The PDK used here is IHP SG13G2 with a modified .lib file: the timing, capacitance and power values were changed, while the .lef, .gds and wire RC files are unchanged. All results below are for the modified .lib, and differ from what the original PDK gives.

## src/rtl/sram_ctrl.sv

```systemverilog
// sram_ctrl: writes a DEPTH-bit pattern one bit per address into a bit-serial SRAM, reads it back, flags mismatches (read-back gated by READBACK_VERIFY_EN).
// Latency: done 2*DEPTH+1 edges after the accepted start edge (DEPTH+1 without read-back, 1 for a no-op); every output is a register.
// Backpressure: none; start edges arriving while busy are dropped, so one rising edge yields exactly one operation.
module sram_ctrl #(
    parameter int ADDR_W = 2,
    localparam int DEPTH = 1 << ADDR_W
) (
    input  logic              clk,
    input  logic              rst,
    input  logic              start,
    input  logic              op,
    input  logic [DEPTH-1:0]  pattern,
    output logic              mem_rw,
    output logic [ADDR_W-1:0] mem_addr,
    output logic              mem_din,
    input  logic              mem_dout,
    output logic              busy,
    output logic              done,
    output logic [DEPTH-1:0]  rd_word,
    output logic [DEPTH-1:0]  err_mask,
    output logic              error
);

    typedef enum logic [1:0] {IDLE, WRITE, READ, DONE} state_t;

    localparam logic [ADDR_W-1:0] LAST = ADDR_W'(DEPTH - 1);

    state_t            state, state_nxt;
    logic [ADDR_W-1:0] cnt, cnt_nxt;
    logic              start_q;
    logic [DEPTH-1:0]  pat_q, pat_nxt;
    logic              op_q, op_nxt;
    logic [DEPTH-1:0]  rd_nxt, err_nxt;
    logic              error_nxt;
    logic              rw_nxt, din_nxt, busy_nxt, done_nxt;
    logic [ADDR_W-1:0] addr_nxt;
    logic              accept;

    assign accept = start & ~start_q & (state == IDLE);

    always_comb begin
        state_nxt = state;
        cnt_nxt   = cnt;
        pat_nxt   = pat_q;
        op_nxt    = op_q;
        rd_nxt    = rd_word;
        err_nxt   = err_mask;
        error_nxt = error;
        rw_nxt    = 1'b0;
        addr_nxt  = '0;
        din_nxt   = 1'b0;
        done_nxt  = 1'b0;
        busy_nxt  = 1'b0;

        case (state)
            IDLE: begin
                if (accept) begin
                    pat_nxt   = pattern;
                    op_nxt    = op;
                    rd_nxt    = '0;
                    err_nxt   = '0;
                    error_nxt = 1'b0;
                    cnt_nxt   = '0;
`ifdef READBACK_VERIFY_EN
                    state_nxt = op ? READ : WRITE;
`else
                    state_nxt = op ? DONE : WRITE;
`endif
                end
            end
            WRITE: begin
                if (cnt == LAST) begin
                    cnt_nxt   = '0;
`ifdef READBACK_VERIFY_EN
                    state_nxt = READ;
`else
                    state_nxt = DONE;
`endif
                end else begin
                    cnt_nxt = cnt + 1'b1;
                end
            end
            READ: begin
                rd_nxt[cnt] = mem_dout;
                if (cnt == LAST) begin
                    // Compare uses the word including the bit captured on this very edge.
                    cnt_nxt   = '0;
                    state_nxt = DONE;
                    err_nxt   = op_q ? '0 : (rd_nxt ^ pat_q);
                    error_nxt = |err_nxt;
                end else begin
                    cnt_nxt = cnt + 1'b1;
                end
            end
            DONE: begin
                state_nxt = IDLE;
            end
            default: state_nxt = IDLE;
        endcase

        // SRAM-side outputs are decoded from the upcoming state so they leave a register.
        case (state_nxt)
            WRITE: begin
                rw_nxt   = 1'b1;
                addr_nxt = cnt_nxt;
                din_nxt  = pat_nxt[cnt_nxt];
            end
            READ:    addr_nxt = cnt_nxt;
            DONE:    done_nxt = 1'b1;
            default: ;
        endcase
        busy_nxt = (state_nxt != IDLE);
    end

    always_ff @(posedge clk or posedge rst) begin
        if (rst) begin
            state    <= IDLE;
            cnt      <= '0;
            start_q  <= 1'b0;
            pat_q    <= '0;
            op_q     <= 1'b0;
            mem_rw   <= 1'b0;
            mem_addr <= '0;
            mem_din  <= 1'b0;
            busy     <= 1'b0;
            done     <= 1'b0;
            rd_word  <= '0;
            err_mask <= '0;
            error    <= 1'b0;
        end else begin
            state    <= state_nxt;
            cnt      <= cnt_nxt;
            start_q  <= start;
            pat_q    <= pat_nxt;
            op_q     <= op_nxt;
            mem_rw   <= rw_nxt;
            mem_addr <= addr_nxt;
            mem_din  <= din_nxt;
            busy     <= busy_nxt;
            done     <= done_nxt;
            rd_word  <= rd_nxt;
            err_mask <= err_nxt;
            error    <= error_nxt;
        end
    end

endmodule

```

## config.mk

```make
export PLATFORM = ihp-sg13g2
export DESIGN_NAME = sram_ctrl
export DESIGN_NICKNAME = d
export VERILOG_FILES = /design/src/rtl/sram_ctrl.sv
export SDC_FILE = /design/constraint.sdc
export NUM_CORES = 1
export LEC_CHECK = 0
export BUFFER_PORTS_ARGS = -buffer_cell sg13g2_buf_2
export CAP_MARGIN = 20
export CORE_AREA = 24 24 87 90
export DETAILED_ROUTE_END_ITERATION = 16
export DIE_AREA = 0 0 111 114
export GPL_TIMING_DRIVEN = 0
export LIB_FILES = /design/modified/sg13g2_stdcell_typ_1p20V_25C.lib
export PLACE_DENSITY = 0.83
export SETUP_SLACK_MARGIN = 0.5
export SLEW_MARGIN = 25
export SYNTH_ARGS = -nofsm -noshare
export SYNTH_HDL_FRONTEND = slang
export SYNTH_SLANG_ARGS = --single-unit
```

## constraint.sdc

```tcl
create_clock -name clk -period 1.65 [get_ports clk]
set_input_delay 0.0825 -clock clk [delete_from_list [all_inputs] [get_ports clk]]
set_output_delay 0.0825 -clock clk [all_outputs]
set_load 0.05 [all_outputs]
```

## ihp-sg13g2_excerpts/config.mk

```make
# From ihp-sg13g2/config.mk (excerpt)
# A value set with ?= is a default, which the design's own settings replace.
export DONT_USE_CELLS += \
sg13g2_lgcp_1 \
sg13g2_sighold \
sg13g2_slgcp_1 \
sg13g2_dfrbp_2
export IO_PLACER_V ?= Metal2
export IO_PLACER_H ?= Metal3
export MIN_ROUTING_LAYER    ?= Metal2
export MAX_ROUTING_LAYER    ?= Metal5
```

## ihp-sg13g2_excerpts/tech.lef

```lef
# From ihp-sg13g2/lef/sg13g2_tech.lef (excerpt)
LAYER Metal2
  TYPE ROUTING ;
  DIRECTION VERTICAL ;
  PITCH 0.48 ;
  WIDTH 0.20 ;
END Metal2
LAYER Metal3
  TYPE ROUTING ;
  DIRECTION HORIZONTAL ;
  PITCH 0.42 ;
  WIDTH 0.20 ;
END Metal3
LAYER Metal4
  TYPE ROUTING ;
  DIRECTION VERTICAL ;
  PITCH 0.48 ;
  WIDTH 0.20 ;
END Metal4
LAYER Metal5
  TYPE ROUTING ;
  DIRECTION HORIZONTAL ;
  PITCH 0.42 ;
  WIDTH 0.20 ;
END Metal5
# From ihp-sg13g2/lef/sg13g2_stdcell.lef (excerpt)
SITE CoreSite
  CLASS CORE ;
  SIZE 0.48 BY 3.78 ;
END CoreSite
```

## ihp-sg13g2_excerpts/setRC.tcl

```tcl
# From ihp-sg13g2/setRC.tcl (excerpt)
# Resistance in kohm and capacitance in pF, per um of wire. Final timing uses extracted values instead.
set_layer_rc -layer Metal2 -resistance 2.53519E-03 -capacitance 1.69121E-04
set_layer_rc -layer Metal3 -resistance 1.54329E-03 -capacitance 1.82832E-04
set_layer_rc -layer Metal4 -resistance 6.31424E-04 -capacitance 1.66454E-04
set_layer_rc -layer Metal5 -resistance 6.84051E-04 -capacitance 8.57431E-05
set_wire_rc -signal -resistance 2.07259E-03 -capacitance 1.73072E-04
set_wire_rc -clock -resistance 2.48603E-03 -capacitance 1.44812E-04
```

## ihp-sg13g2_excerpts/modified/cells.lib

```liberty
/* Modified .lib (not the original IHP SG13G2 values) */
/* Excerpt of the modified library that the flow read. It holds, for a selection of cell families,
   the type with the most instances after synthesis of run 1. Some cells of the worst setup path
   after layout of run 1 are included. Delay tables are given for some arcs of that path, cut to the
   rows and columns near its slews and loads. Further tables are examples, with their first few
   index points only. Other cells, attributes and tables are omitted. */
/* /design/modified/sg13g2_stdcell_typ_1p20V_25C.lib (modified) */
library (sg13g2_stdcell_typ_1p20V_25C) {
  delay_model : table_lookup;
  capacitive_load_unit (1,pf);
  leakage_power_unit : "1pW";
  time_unit : "1ns";
  voltage_unit : "1V";
  nom_voltage : 1.2;
  power_lut_template (POWER_7x7ds1) {
    variable_1 : input_transition_time;
    variable_2 : total_output_net_capacitance;
  }
  lu_table_template (TIMING_DELAY_7x7ds1) {
    variable_1 : input_net_transition;
    variable_2 : total_output_net_capacitance;
  }
  power_lut_template (passive_POWER_7x1ds1) {
    variable_1 : input_transition_time;
  }
  cell (sg13g2_a21oi_1) {
    area : 9.072;
    cell_leakage_power : 198.045;
    pin (Y) {
      direction : "output";
      function : "!((A1*A2)+B1)";
      timing () {
        related_pin : "A1";
        timing_sense : negative_unate;
        timing_type : combinational;
        cell_rise (TIMING_DELAY_7x7ds1) {
          index_1 ("0.0186, 0.0966");
          index_2 ("0.001, 0.0234");
          values ( \
            "0.0487866, 0.185851", \
            "0.0755537, 0.219608" \
          );
        }
      }
    }
    pin (A1) {
      direction : "input";
      capacitance : 0.00358656;
    }
    pin (A2) {
      direction : "input";
      capacitance : 0.00362889;
    }
    pin (B1) {
      direction : "input";
      capacitance : 0.00342517;
    }
  }
  cell (sg13g2_and2_1) {
    area : 9.072;
    cell_leakage_power : 298.614;
    pin (X) {
      direction : "output";
      function : "(A*B)";
      timing () {
        related_pin : "A";
        timing_sense : positive_unate;
        timing_type : combinational;
        cell_rise (TIMING_DELAY_7x7ds1) {
          index_1 ("0.0186, 0.0966");
          index_2 ("0.001, 0.0234, 0.039");
          values ( \
            "0.0510491, 0.104013, 0.137664", \
            "0.0758351, 0.129549, 0.163141" \
          );
        }
      }
    }
    pin (A) {
      direction : "input";
      capacitance : 0.00361044;
    }
    pin (B) {
      direction : "input";
      capacitance : 0.00360129;
    }
  }
  cell (sg13g2_buf_1) {
    area : 7.2576;
    pin (X) {
      direction : "output";
      function : "A";
      timing () {
        related_pin : "A";
        timing_sense : positive_unate;
        timing_type : combinational;
        cell_fall (TIMING_DELAY_7x7ds1) {
          index_1 ("0.0186, 0.0966");
          index_2 ("0.001, 0.0234");
          values ( \
            "0.0521713, 0.106812", \
            "0.0846265, 0.140715" \
          );
        }
      }
    }
    pin (A) {
      direction : "input";
      capacitance : 0.00276134;
    }
  }
  cell (sg13g2_buf_16) {
    area : 45.36;
    pin (X) {
      direction : "output";
      function : "A";
      timing () {
        related_pin : "A";
        timing_sense : positive_unate;
        timing_type : combinational;
        cell_rise (TIMING_DELAY_7x7ds1) {
          index_1 ("0.0186, 0.0966");
          index_2 ("0.001, 0.3744, 0.624");
          values ( \
            "0.0554099, 0.128643, 0.172263", \
            "0.0926739, 0.167088, 0.210617" \
          );
        }
      }
    }
    pin (A) {
      direction : "input";
      capacitance : 0.0208009;
    }
  }
  cell (sg13g2_buf_8) {
    area : 23.5872;
    cell_leakage_power : 1288.4;
    pin (X) {
      direction : "output";
      function : "A";
      timing () {
        related_pin : "A";
        timing_sense : positive_unate;
        timing_type : combinational;
        cell_rise (TIMING_DELAY_7x7ds1) {
          index_1 ("0.0186, 0.0966");
          index_2 ("0.001, 0.1872");
          values ( \
            "0.0553117, 0.127424", \
            "0.0927417, 0.166018" \
          );
        }
      }
    }
    pin (A) {
      direction : "input";
      capacitance : 0.0104503;
    }
  }
  cell (sg13g2_dfrbpq_1) {
    area : 48.9888;
    cell_leakage_power : 627.935;
    pin (Q) {
      direction : "output";
      function : "IQ";
    }
    pin (CLK) {
      direction : "input";
      capacitance : 0.00299125;
      internal_power () {
        rise_power (passive_POWER_7x1ds1) {
          index_1 ("0.0186, 0.0966, 0.174");
          values ( \
            "0.0102735, 0.00991427, 0.00993882" \
          );
        }
      }
    }
    pin (D) {
      direction : "input";
      capacitance : 0.00153319;
    }
    pin (RESET_B) {
      direction : "input";
      capacitance : 0.00549359;
    }
    ff (IQ,IQN) {
      clear : "RESET_B'";
      clocked_on : "CLK";
      next_state : "D";
    }
  }
  cell (sg13g2_dfrbpq_2) {
    area : 50.8032;
    pin (Q) {
      direction : "output";
      function : "IQ";
      timing () {
        related_pin : "CLK";
        timing_sense : non_unate;
        timing_type : rising_edge;
        cell_rise (TIMING_DELAY_7x7ds1) {
          index_1 ("0.0186, 0.0966");
          index_2 ("0.001, 0.0468, 0.078");
          values ( \
            "0.155755, 0.222498, 0.263008", \
            "0.190676, 0.25741, 0.297889" \
          );
        }
      }
    }
    pin (CLK) {
      direction : "input";
      capacitance : 0.00300138;
    }
    pin (D) {
      direction : "input";
      capacitance : 0.00153714;
    }
    pin (RESET_B) {
      direction : "input";
      capacitance : 0.00554118;
    }
    ff (IQ,IQN) {
      clear : "RESET_B'";
      clocked_on : "CLK";
      next_state : "D";
    }
  }
  cell (sg13g2_inv_1) {
    area : 5.4432;
    cell_leakage_power : 94.5048;
    pin (Y) {
      direction : "output";
      function : "!(A)";
      timing () {
        related_pin : "A";
        timing_sense : negative_unate;
        timing_type : combinational;
        cell_rise (TIMING_DELAY_7x7ds1) {
          index_1 ("0.0186, 0.0966");
          index_2 ("0.001, 0.0234");
          values ( \
            "0.0160405, 0.0662196", \
            "0.0310701, 0.0993556" \
          );
        }
      }
    }
    pin (A) {
      direction : "input";
      capacitance : 0.00410045;
    }
  }
  cell (sg13g2_mux2_1) {
    area : 18.144;
    cell_leakage_power : 376.899;
    pin (X) {
      direction : "output";
      function : "(!S*A0)+(S*A1)";
      timing () {
        related_pin : "A0";
        timing_sense : positive_unate;
        timing_type : combinational;
        cell_rise (TIMING_DELAY_7x7ds1) {
          index_1 ("0.0186, 0.0966");
          index_2 ("0.001, 0.0234");
          values ( \
            "0.0972031, 0.184091", \
            "0.140898, 0.228195" \
          );
        }
      }
      internal_power () {
        related_pin : "S";
        rise_power (POWER_7x7ds1) {
          index_1 ("0.0186, 0.0966, 0.174");
          index_2 ("0.001, 0.0234, 0.039");
          values ( \
            "0.00544606, 0.00567442, 0.00569092", \
            "0.00539126, 0.00560804, 0.00564308", \
            "0.00537254, 0.00554684, 0.0055838" \
          );
        }
      }
    }
    pin (A0) {
      direction : "input";
      capacitance : 0.00305861;
    }
    pin (A1) {
      direction : "input";
      capacitance : 0.00317307;
    }
    pin (S) {
      direction : "input";
      capacitance : 0.00555534;
    }
  }
  cell (sg13g2_nand2_1) {
    area : 7.2576;
    cell_leakage_power : 190.115;
    pin (Y) {
      direction : "output";
      function : "!(A*B)";
      internal_power () {
        related_pin : "B";
        rise_power (POWER_7x7ds1) {
          index_1 ("0.0186, 0.0966, 0.174");
          index_2 ("0.001, 0.0234, 0.039");
          values ( \
            "0.00174552, 0.00187754, 0.00185545", \
            "0.00160901, 0.00175573, 0.00176038", \
            "0.00171311, 0.00170054, 0.00173375" \
          );
        }
      }
    }
    pin (A) {
      direction : "input";
      capacitance : 0.00415574;
    }
    pin (B) {
      direction : "input";
      capacitance : 0.00428849;
    }
  }
  cell (sg13g2_nand2_2) {
    area : 10.8864;
    pin (Y) {
      direction : "output";
      function : "!(A*B)";
      timing () {
        related_pin : "A";
        timing_sense : negative_unate;
        timing_type : combinational;
        cell_fall (TIMING_DELAY_7x7ds1) {
          index_1 ("0.0186, 0.0966");
          index_2 ("0.001, 0.0468, 0.078");
          values ( \
            "0.021652, 0.10022, 0.152088", \
            "0.0379581, 0.13251, 0.185009" \
          );
        }
      }
    }
    pin (A) {
      direction : "input";
      capacitance : 0.00805193;
    }
    pin (B) {
      direction : "input";
      capacitance : 0.00822691;
    }
  }
  cell (sg13g2_nor2_1) {
    area : 7.2576;
    cell_leakage_power : 92.8743;
    pin (Y) {
      direction : "output";
      function : "!(A+B)";
      timing () {
        related_pin : "A";
        timing_sense : negative_unate;
        timing_type : combinational;
        cell_rise (TIMING_DELAY_7x7ds1) {
          index_1 ("0.0186, 0.0966, 0.174");
          index_2 ("0.001, 0.0234");
          values ( \
            "0.049918, 0.205771", \
            "0.0780766, 0.242808", \
            "0.0933769, 0.275123" \
          );
        }
      }
    }
    pin (A) {
      direction : "input";
      capacitance : 0.00410492;
    }
    pin (B) {
      direction : "input";
      capacitance : 0.00394073;
    }
  }
  cell (sg13g2_o21ai_1) {
    area : 9.072;
    cell_leakage_power : 145.636;
    pin (Y) {
      direction : "output";
      function : "!((A1+A2)*B1)";
      timing () {
        related_pin : "A2";
        timing_sense : negative_unate;
        timing_type : combinational;
        cell_rise (TIMING_DELAY_7x7ds1) {
          index_1 ("0.0186, 0.0966, 0.174");
          index_2 ("0.001, 0.0234, 0.039");
          values ( \
            "0.0736896, 0.272619, 0.407907", \
            "0.110751, 0.31751, 0.453242", \
            "0.136763, 0.361362, 0.497646" \
          );
        }
      }
    }
    pin (A1) {
      direction : "input";
      capacitance : 0.00451788;
    }
    pin (A2) {
      direction : "input";
      capacitance : 0.0044764;
    }
    pin (B1) {
      direction : "input";
      capacitance : 0.0043009;
    }
  }
  cell (sg13g2_or2_2) {
    area : 10.8864;
    cell_leakage_power : 195.018;
    pin (X) {
      direction : "output";
      function : "(A+B)";
      timing () {
        related_pin : "A";
        timing_sense : positive_unate;
        timing_type : combinational;
        cell_rise (TIMING_DELAY_7x7ds1) {
          index_1 ("0.0186, 0.0966");
          index_2 ("0.001, 0.0468, 0.078");
          values ( \
            "0.0519304, 0.107786, 0.141836", \
            "0.0843352, 0.14079, 0.174827" \
          );
        }
      }
    }
    pin (A) {
      direction : "input";
      capacitance : 0.00336484;
    }
    pin (B) {
      direction : "input";
      capacitance : 0.00312857;
    }
  }
  cell (sg13g2_xor2_1) {
    area : 14.5152;
    cell_leakage_power : 240.262;
    pin (X) {
      direction : "output";
      function : "(A^B)";
      timing () {
        related_pin : "A";
        timing_sense : non_unate;
        timing_type : combinational;
        cell_rise (TIMING_DELAY_7x7ds1) {
          index_1 ("0.0186, 0.0966, 0.174");
          index_2 ("0.001, 0.0234");
          values ( \
            "0.0434574, 0.141094", \
            "0.0646313, 0.165588", \
            "0.077589, 0.186206" \
          );
        }
      }
    }
    pin (A) {
      direction : "input";
      capacitance : 0.0074114;
    }
    pin (B) {
      direction : "input";
      capacitance : 0.00662494;
    }
  }
}
```

Results with the modified .lib:
# Cells and area after synthesis of run 1, for the excerpt's cell types
# cell n total_area_um2
set synth_cells_by_type {}
lappend synth_cells_by_type {dfrbpq_1 25 1224.7}
lappend synth_cells_by_type {nand2_1 14 101.6}
lappend synth_cells_by_type {o21ai_1 11 99.8}
lappend synth_cells_by_type {mux2_1 9 163.3}
lappend synth_cells_by_type {inv_1 6 32.7}
lappend synth_cells_by_type {a21oi_1 5 45.4}
lappend synth_cells_by_type {nor2_1 5 36.3}
lappend synth_cells_by_type {xor2_1 4 58.1}
lappend synth_cells_by_type {and2_1 3 27.2}
lappend synth_cells_by_type {buf_8 1 23.6}
lappend synth_cells_by_type {nand2_2 1 10.9}
lappend synth_cells_by_type {or2_2 1 10.9}
lappend synth_cells_by_type {{types not in the excerpt (14)} 28 310.2}
lappend synth_cells_by_type {total 113 2144.6}

# Worst setup path after layout of run 1, arc by arc
# Loads are pin plus wire capacitance. Wire resistance can move a delay away from a plain table lookup.
dict set report layout_path_start {
  kind {reg2reg}
  launch_clk_at_ns 0.2067
}
# cell pins edge_in_out input_wire_delay_ns in_slew_ns load_cap_pF arc_delay_ns t_out_ns
set layout_arcs {}
lappend layout_arcs {dfrbpq_2 CLK->Q rise->rise 0.0000 0.0673 0.0118 0.1932 0.4000}
lappend layout_arcs {buf_8 A->X rise->rise 0.0001 0.0352 0.0271 0.0733 0.4733}
lappend layout_arcs {buf_16 A->X rise->rise 0.0004 0.0267 0.0496 0.0685 0.5423}
lappend layout_arcs {nand2_2 A->Y rise->fall 0.0011 0.0257 0.0227 0.0609 0.6042}
lappend layout_arcs {buf_2 A->X fall->fall 0.0002 0.0639 0.0068 0.0890 0.6934}
lappend layout_arcs {buf_1 A->X fall->fall 0.0001 0.0248 0.0048 0.0640 0.7575}
lappend layout_arcs {buf_1 A->X fall->fall 0.0000 0.0245 0.0068 0.0688 0.8264}
lappend layout_arcs {buf_1 A->X fall->fall 0.0001 0.0301 0.0061 0.0694 0.8958}
lappend layout_arcs {buf_1 A->X fall->fall 0.0001 0.0281 0.0033 0.0618 0.9577}
lappend layout_arcs {buf_1 A->X fall->fall 0.0000 0.0207 0.0044 0.0614 1.0191}
lappend layout_arcs {buf_1 A->X fall->fall 0.0000 0.0233 0.0047 0.0632 1.0823}
lappend layout_arcs {o21ai_1 A2->Y fall->rise 0.0000 0.0241 0.0036 0.0993 1.1817}
lappend layout_arcs {nand2b_1 A_N->Y rise->rise 0.0000 0.0946 0.0102 0.0872 1.2689}
lappend layout_arcs {and2_1 A->X rise->rise 0.0001 0.0487 0.0021 0.0632 1.3322}
dict set report layout_path_end {
  t_arrival_ns 1.3322
  required_time_ns 1.7603
  setup_slack_ns 0.4280
}

Results with the modified .lib:
==> run summary, run 1 <==
status: finished, final reports clean
pre-CTS setup slack: 0.269 ns
biggest area consumer among synthesized cells: dfrbpq_1
Die Height: 114 um
initial antenna violation count: 0
core footprint: 3800 um2
nets: 179
Setup crit end kind: flip-flop
worst-path maximum fanout: 7
placed insts: 143
worst hold path class: in -> reg
first-pass GRT wire length: 6.34 mm
initial core utilization: 56.4%
Finished Cell Area: 2690 um2
top-count cell post-synth: dfrbpq_1
Vias: 951
crit-path leading delay family: buffers and inverters
post-route ant nets: 0
RSZ-0062 raised after global routing: true
max-fanout violation count: 0
clock share of power: 8.3%
Psw: 1.01 mW
DRT iter0 DRCs: 61
diodes inserted: 0
Synthesized Nets: 122
Worst EP arrival: 1.33 ns
Ys Warns: 1
cells after synthesis: 113
switching share of power: 38.9%
row count: 16
CTS sink count: 25
Pint: 1.58 mW
Post-synth top cells: 25 x dfrbpq_1, 14 x nand2_1, 11 x o21ai_1
crit path kind: reg -> reg
top post-synthesis cells by area: dfrbpq_1 57%, mux2_1 7.6%, nand2_1 4.7%
Pwr Total: 2.59 mW
post-DR vias/cell: 5.56
sequential share of the synthesized area: 57.1%
period utilization: 74.1%
Slew HR: 90.3%
number of iterations in the first detailed-routing pass: 4
Die Wd: 111 um
clock tree from TritonCTS: built
Comb power frac: 43.7%
Max H-tree Level: 2
Residual DRC: 0
dominant register cell in the synthesized netlist: dfrbpq_1
largest net degree at the start of global routing: 9
number of library cell types mapped by synthesis: 26
critical path's slowest cell: dfrbpq_2
Final Non-Filler Cells: 171
Most Frequent Cell on Critical Path: buf_1
wire per inst: 23.6 um
Yosys reg bits: 25
placed cell areas: 2410 um2
Cell Area, Synth: 2140 um2
Metal2 wire length: 2.27 mm
routed length on Metal4: 105 um
Metal3 WL: 1.67 mm
Hold Vio Cnt, Final: 0
I/O pins: 24
Overflow after GRT: 0
final worst slack: 0.428 ns
area of the die: 12700 um2
P&R area growth vs syn: 25.5%
drt total wl: 4.04 mm
share of layout cells above drive strength 1: 30.4%
Least-Margin Pin Slew: 0.243 ns
maximum VDD drop: 6570 uV
Clock Tree Root: buf_2
Synth top area share: 57.1%
Buffers on Ports: 23
clock slew at reported path FFs: 0.08 ns
Seq pwr share: 48.0%
crit-path max cell delay: 0.19 ns
Pleak: 111 nW
Slew Viols, Final: 0
number of global-route vias before repair: 978
Sum Neg Setup Slack: 0 ns
CP cell instances: buf_8, buf_16, nand2_2, buf_2, buf_1, buf_1, buf_1, buf_1, buf_1, buf_1, o21ai_1, nand2b_1, and2_1
Worst Path Required: 1.76 ns
GRT Total Usage: 4.75%
power per cell area: 961 nW/um2
RD Place Congestion: 0.506
Worst Setup Start Kind: flip-flop
Layout Skew: 0.00849 ns
Avg Inst Size Synth: 19.0 um2
worst-case clock buffer depth: 2
FMAX: 818 MHz
final setup fails: 0
max-cap viol count: 0
# Taps: 0
post-layout min period: 1.22 ns
Clock Latency Late Sink: 0.22 ns
Buf/Inv on CP: 9
DP HPWL: 2.93 mm
CTS buffer count: 5
final timing paths:
path	startpoint	end	slack (ns)	depth (start not counted)
max	cnt[0]	done	0.43	13
min	pattern[1]	pat_q[1]	0.07	2
max reg2reg	cnt[0]	done	0.43	13
min reg2reg	err_mask[1]	err_mask[1]	0.27	2
max in group asynchronous	rst	mem_addr[0]	1.20	4
min in group asynchronous	rst	pat_q[2]	0.31	4
cell families (layout without fill, tap and decap cells):
kind of cell	after synthesis	count (layout)	synth area share [%]
buffers and inverters	8	66	3.30
multiplexers	10	10	8.54
XOR/XNOR	5	5	3.38
AO/OA/AOI/OAI	20	20	9.14
flip-flops	25	25	57.1
AND/OR/NAND/NOR	45	45	18.5
per-layer routing:
metal	share of wire, %	global-route usage [%]	vias to the layer above
Metal5	0	0	-
Metal4	2.6	0	0
Metal3	41	6.85	21
Metal2	56	13.0	418
Metal1	-	-	512
repair_timing:
item | CTS | global route
pin swaps | 8 | 3
setup buffers | 17 | 2
hold buffers | 1 | 0
setup endpoints to repair | 13 | 11
resized for setup | 9 | 3
cloned | 0 | 0
hold endpoints to repair | 1 | 0
sequential cells by signal, indices dropped and copies added (netlist names):
name and flops:
rd_word 4, error 1, op_q 1, mem_din 1, done 1, start_q 1
pat_q 4, mem_addr 2, err_mask 4, state 2, cnt 2, mem_rw 1
busy 1
area by class of cell:
cell class              count  area, um2
fillers                   175       1110
multi-input cells          80        860
plain buffers               2       38.1
flip-flops and latches     25       1230
repair buffers             50        455
clock buffers               8       72.6
inverters                   6       32.7
power by group through the flow:
stage / combinational, mW / sequential (mW) / clock (mW)
final: 1.13 / 1.24 / 0.215
after global placement: 0.942 / 1.24 / 0
after CTS: 1.11 / 1.24 / 0.220
after detailed placement: 0.975 / 1.25 / 0
after floorplan: 0.515 / 1.46 / 0
after global routing: 1.23 / 1.26 / 0.248
stage by stage:
step           hold WS [ns]  util, %
2_1_floorplan         0.112        -
3_3_place_gp          0.181     62.0
3_5_place_dp          0.182     63.3
4_1_cts              0.0633     70.1
5_1_grt              0.0429     70.8
6_report             0.0712     70.8
cell usage in the layout (no fill, tap or decap):
master and n:
nand3_1 5, nor2b_2 2, o21ai_1 11, dfrbpq_1 21, mux2_2 1, a21oi_1 5
nor3_2 1, a221oi_1 1, mux2_1 9, buf_1 23, buf_16 1, buf_2 33
inv_1 6, a22oi_1 1, nand2b_1 5, or2_1 1, and2_1 3, nor3_1 1
buf_8 1, a21o_1 2, buf_4 1, nor2_1 4, nor2_2 5, nor2b_1 1
nand2b_2 1, xor2_1 4, nand2_2 1, dfrbpq_2 4, dlygate4sd3_1 1, or2_2 1
xnor2_1 1, nand2_1 14
No activity file was read; power rests on OpenSTA's default activity.
==> run 2: changes to the inputs <==
CORE_AREA = default   (was 24 24 87 90)
CORE_MARGIN = 24   (was default)
CORE_UTILIZATION = 49   (was default)
DIE_AREA = default   (was 0 0 111 114)
PLACE_DENSITY = 0.78   (was 0.83)
clock period = 1.1 ns   (was 1.65 ns; I/O delays follow)
Results with the modified .lib:
==> run 2 against run 1 <==
  * The flow now finishes with violations (setup timing)
  * Flip-flop and latch count unchanged
  * Sequential power up 56%
  * Hold slack lost 0.033 ns
  * Cell count is 12% higher
  * Register-to-register slack worse by 0.61 ns
  * Die area increased by 3.0%
  * Critical endpoint is now error
  * Largest cell class unchanged
  * Highest routed layer is now Metal5
==> run summary, run 2 (synthesized netlist as in run 1, its figures left out) <==
status: complete, but fails checks
Buffers on Ports: 23
RD Place Congestion: 0.476
row count: 16
crit path kind: reg -> reg
initial antenna violation count: 0
# fillers: 125
CTS buffer count: 5
Seq pwr share: 41.2%
Pint: 2.90 mW
number of iterations in the first detailed-routing pass: 4
max-fanout violation count: 0
largest net degree at the start of global routing: 9
Residual DRC: 0
Max H-tree Level: 2
most used cells in the layout excluding fill and tap cells: 33 x buf_1, 22 x buf_2, 21 x buf_8, 17 x dfrbpq_2, 12 x nand2_1
Setup crit end kind: flip-flop
Psw: 1.80 mW
violated checks: setup timing
pre-CTS setup slack: -0.337 ns
r2r worst-path depth: 8
Hold Vio Cnt, Final: 0
Overflow after GRT: 0
Die Wd: 114 um
worst-case clock buffer depth: 2
area of the die: 13000 um2
initial core utilization: 53.9%
clock share of power: 7.2%
Layout Skew: 0.0174 ns
switching share of power: 38.3%
worst hold path class: in -> reg
post-layout min period: 1.28 ns
post-DR vias/cell: 5.92
number of global-route vias before repair: 1104
Pleak: 121 nW
clock slew at reported path FFs: 0.09 ns
Slew HR: 90.2%
power per cell area: 1430 nW/um2
Vias: 1137
Slew Viols, Final: 0
diodes inserted: 0
placed cell areas: 2430 um2
drt total wl: 5.14 mm
Clock Latency Late Sink: 0.22 ns
post-route ant nets: 0
final setup fails: 5
# Taps: 0
FMAX: 781 MHz
max-cap viol count: 0
Worst EP arrival: 1.40 ns
clock tree from TritonCTS: built
DRT iter0 DRCs: 85
DP HPWL: 2.91 mm
critical path's slowest cell: dfrbpq_2
CTS sink count: 25
nets: 200
maximum VDD drop: 10100 uV
largest registers: err_mask x4, pat_q x4, rd_word x4
area taken by multi-input logic gates: 896 um2
Worst Path Required: 1.22 ns
RSZ-0062 raised after global routing: true
FF/Latch Area: 1260 um2
commonest non-fill, non-tap cell in the layout: buf_1
Comb power frac: 51.6%
Clock Tree Root: buf_2
crit-path max cell delay: 0.22 ns
share of layout cells above drive strength 1: 43.8%
core footprint: 3980 um2
I/O pins: 24
period utilization: 116%
final worst slack: -0.180 ns
Finished Cell Area: 3290 um2
wire per inst: 26.8 um
CP cell instances: buf_1, nand2_2, buf_4, mux2_1, xor2_1, o21ai_1, nand2_1, a21o_1
Worst Setup Start Kind: flip-flop
Final Util: 82.6%
first-pass GRT wire length: 7.32 mm
Hold Path Depth: 3
worst-path maximum fanout: 6
GRT Total Usage: 5.35%
P&R area growth vs syn: 53.2%
Least-Margin Pin Slew: 0.245 ns
Die Height: 114 um
## run 2: repair_timing
action	CTS	global route
resized for setup	40	33
pin swaps	13	13
setup buffers	22	19
hold buffers	1	0
endpoints found under the hold margin	1	0
setup endpoints to repair	35	39
## run 2: critical path: cells and delay by family (launching register included)
kind	cells	cell delay (ns)
buf+inv	2	0.20
flops	1	0.22
xor+xnor	1	0.10
simple gates	2	0.13
mux	1	0.21
compound gates	2	0.32
## run 2: area by class of cell
| type | count | area share (%) |
|---|---|---|
| Clock buffer | 8 | 2.21 |
| Inverter | 6 | 0.994 |
| Buffer | 2 | 1.44 |
| Multi-Input combinational cell | 80 | 27.3 |
| Timing Repair Buffer | 71 | 29.9 |
| Sequential cell | 25 | 38.2 |
## run 2: worst paths after layout
check / startpoint / end / slack (ns)
max in group asynchronous: rst / pat_q[0] / 0.57
worst min-delay path: op / op_q / 0.04
worst max register to register: cnt[1] / error / -0.18
worst max-delay path: cnt[1] / error / -0.18
worst min register to register: rd_word[0] / rd_word[0] / 0.34
min in group asynchronous: rst / state[0] / 0.21
## run 2: metrics by stage
stage	setup TNS (ns)	hold WS [ns]	power [mW]	cells
5_1_grt	-0.822	0.0146	4.93	192
4_1_cts	-0.213	0.0192	4.19	173
3_5_place_dp	-2.32	0.155	3.37	142
6_report	-0.458	0.0385	4.70	192
2_1_floorplan	0	0.0850	2.98	113
3_3_place_gp	-0.143	0.154	3.31	136
## run 2: power by group through the flow
stage	sequential, mW	clock [mW]	combinational [mW]
after global placement	1.87	0	1.44
after detailed placement	1.88	0	1.49
after global routing	1.96	0.380	2.59
after floorplan	2.19	0	0.788
after CTS	1.88	0.340	1.97
final	1.94	0.337	2.43
## run 2: per-layer routing
layer,share of wire [%],GRT usage [%],vias to the layer above,routed length [um]
Metal1,-,-,558,-
Metal2,55,14.6,527,2810
Metal3,39,7.63,49,2010
Metal4,5.6,0,3,290
Metal5,0.68,0,-,35
==> run 3: changes to the inputs <==
BUFFER_PORTS_ARGS = -buffer_cell sg13g2_buf_4   (was -buffer_cell sg13g2_buf_2)
Results with the modified .lib:
==> run 3 against run 2 <==
  * The flow still finishes with violations (setup timing)
  * Fmax is 2.9% higher
  * Critical path depth is 1 lower
  * Critical path type unchanged
  * Core utilization is 1.1 points lower
  * Non-clock buffer count is 9 lower
==> run summary, run 3 (synthesized netlist as in run 1, its figures left out) <==
status: complete, but fails checks
violated checks: setup timing
initial core utilization: 53.9%
DP HPWL: 3.02 mm
Worst Path Required: 1.20 ns
# Taps: 0
number of global-route vias before repair: 1033
Setup crit end kind: flip-flop
I/O pins: 24
crit-path max cell delay: 0.26 ns
period utilization: 113%
drt total wl: 4.73 mm
P&R area growth vs syn: 51.2%
number of iterations in the first detailed-routing pass: 4
Vias: 1066
Least-Margin Pin Slew: 0.270 ns
core footprint: 3980 um2
max-cap viol count: 0
# fillers: 144
clock slew at reported path FFs: 0.08 ns
GRT Total Usage: 5.14%
Slew HR: 89.2%
diodes inserted: 0
maximum VDD drop: 14700 uV
CTS sink count: 25
Pint: 2.85 mW
CP cell instances: buf_8, nand2_2, a21oi_2, nor3_2, mux2_1, o21ai_1, a21oi_1
worst-case clock buffer depth: 2
nets: 191
RD Place Congestion: 0.471
Layout Skew: 0.0126 ns
clock share of power: 7.2%
largest net degree at the start of global routing: 9
most used cells in the layout excluding fill and tap cells: 26 x buf_1, 21 x buf_8, 18 x dfrbpq_2, 12 x nand2_1
Clock Tree Root: buf_2
Max H-tree Level: 2
Residual DRC: 0
FMAX: 804 MHz
final worst slack: -0.144 ns
Clock Latency Late Sink: 0.22 ns
Slew Viols, Final: 0
commonest non-fill, non-tap cell in the layout: buf_1
Final Util: 81.5%
Overflow after GRT: 0
share of layout cells above drive strength 1: 45.4%
largest registers: err_mask x4, pat_q x4, rd_word x4
max-fanout violation count: 0
placed cell areas: 2550 um2
area of the die: 13000 um2
worst hold path class: in -> reg
Comb power frac: 50.2%
worst-path maximum fanout: 6
Seq pwr share: 42.6%
crit path kind: reg -> reg
CTS buffer count: 5
wire per inst: 25.8 um
initial antenna violation count: 0
Sum Neg Setup Slack: -0.249 ns
Psw: 1.71 mW
row count: 16
final setup fails: 2
post-layout min period: 1.24 ns
post-DR vias/cell: 5.83
clock tree from TritonCTS: built
DRT iter0 DRCs: 46
Worst Setup Start Kind: flip-flop
Pwr Total: 4.57 mW
critical path's slowest cell: mux2_1
switching share of power: 37.5%
power per cell area: 1410 nW/um2
Finished Cell Area: 3240 um2
Hold Vio Cnt, Final: 0
Pleak: 120 nW
Worst EP arrival: 1.34 ns
Buffers on Ports: 23
first-pass GRT wire length: 7.10 mm
post-route ant nets: 0
Die Height: 114 um
Die Wd: 114 um
RSZ-0062 raised after global routing: true
## run 3: per-stage QoR
stage	std cells	hold slack, ns	setup WS, ns
CTS	168	0.0147	-0.131
global route	183	0.00547	-0.191
global placement	136	0.149	-0.122
floorplan	113	0.0850	0.00410
detailed placement	142	0.153	-0.342
finish	183	0.0235	-0.144
## run 3: layout make-up
type                       instances  area [um2]  share of cell area, %
sequential                        25        1260                   38.8
timing repair buffer              62         933                   28.8
multi-input combinational         80         900                   27.8
clock buffer                       8        72.6                   2.24
buffer                             2        47.2                   1.45
inverter                           6        32.7                   1.01
## run 3: power groups by stage
| stage | clock network [mW] | logic, mW | registers, mW |
|---|---|---|---|
| 3_5_place_dp | 0 | 1.57 | 1.90 |
| 4_1_cts | 0.337 | 1.95 | 1.91 |
| 6_report | 0.330 | 2.29 | 1.94 |
| 2_1_floorplan | 0 | 0.788 | 2.19 |
| 5_1_grt | 0.378 | 2.46 | 1.97 |
| 3_3_place_gp | 0 | 1.53 | 1.88 |
## run 3: worst max-delay path, delay by kind of cell, from the launching register on
kind,cells,cell delay [ns]
buffers and inverters,1,0.09
and+or+nand+nor,2,0.22
AOI/OAI and AO/OA,3,0.33
DFF,1,0.23
muxes,1,0.26
## run 3: final timing paths
| check | from | endpoint | slack [ns] | depth (start not counted) |
|---|---|---|---|---|
| max reg2reg | state[0] | mem_din | -0.14 | 7 |
| max in group asynchronous | rst | done | 0.57 | 4 |
| min in group asynchronous | rst | state[0] | 0.22 | 3 |
| min reg2reg | rd_word[0] | rd_word[0] | 0.34 | 2 |
| min | mem_dout | rd_word[0] | 0.02 | 3 |
| max | state[0] | mem_din | -0.14 | 7 |
## run 3: layer usage
metal	routed length, um	vias to the layer above	GRT usage [%]	share of wire (%)
Metal5	0	-	0	0
Metal4	165	0	0	3.5
Metal3	1870	29	7.74	40
Metal2	2690	500	13.5	57
Metal1	-	537	-	-
## run 3: what timing repair did
action | CTS | global route
resized for setup | 30 | 23
hold endpoints to repair | 2 | 0
hold buffers | 2 | 0
pin swaps | 11 | 9
setup buffers | 16 | 15
setup endpoints to repair | 33 | 39
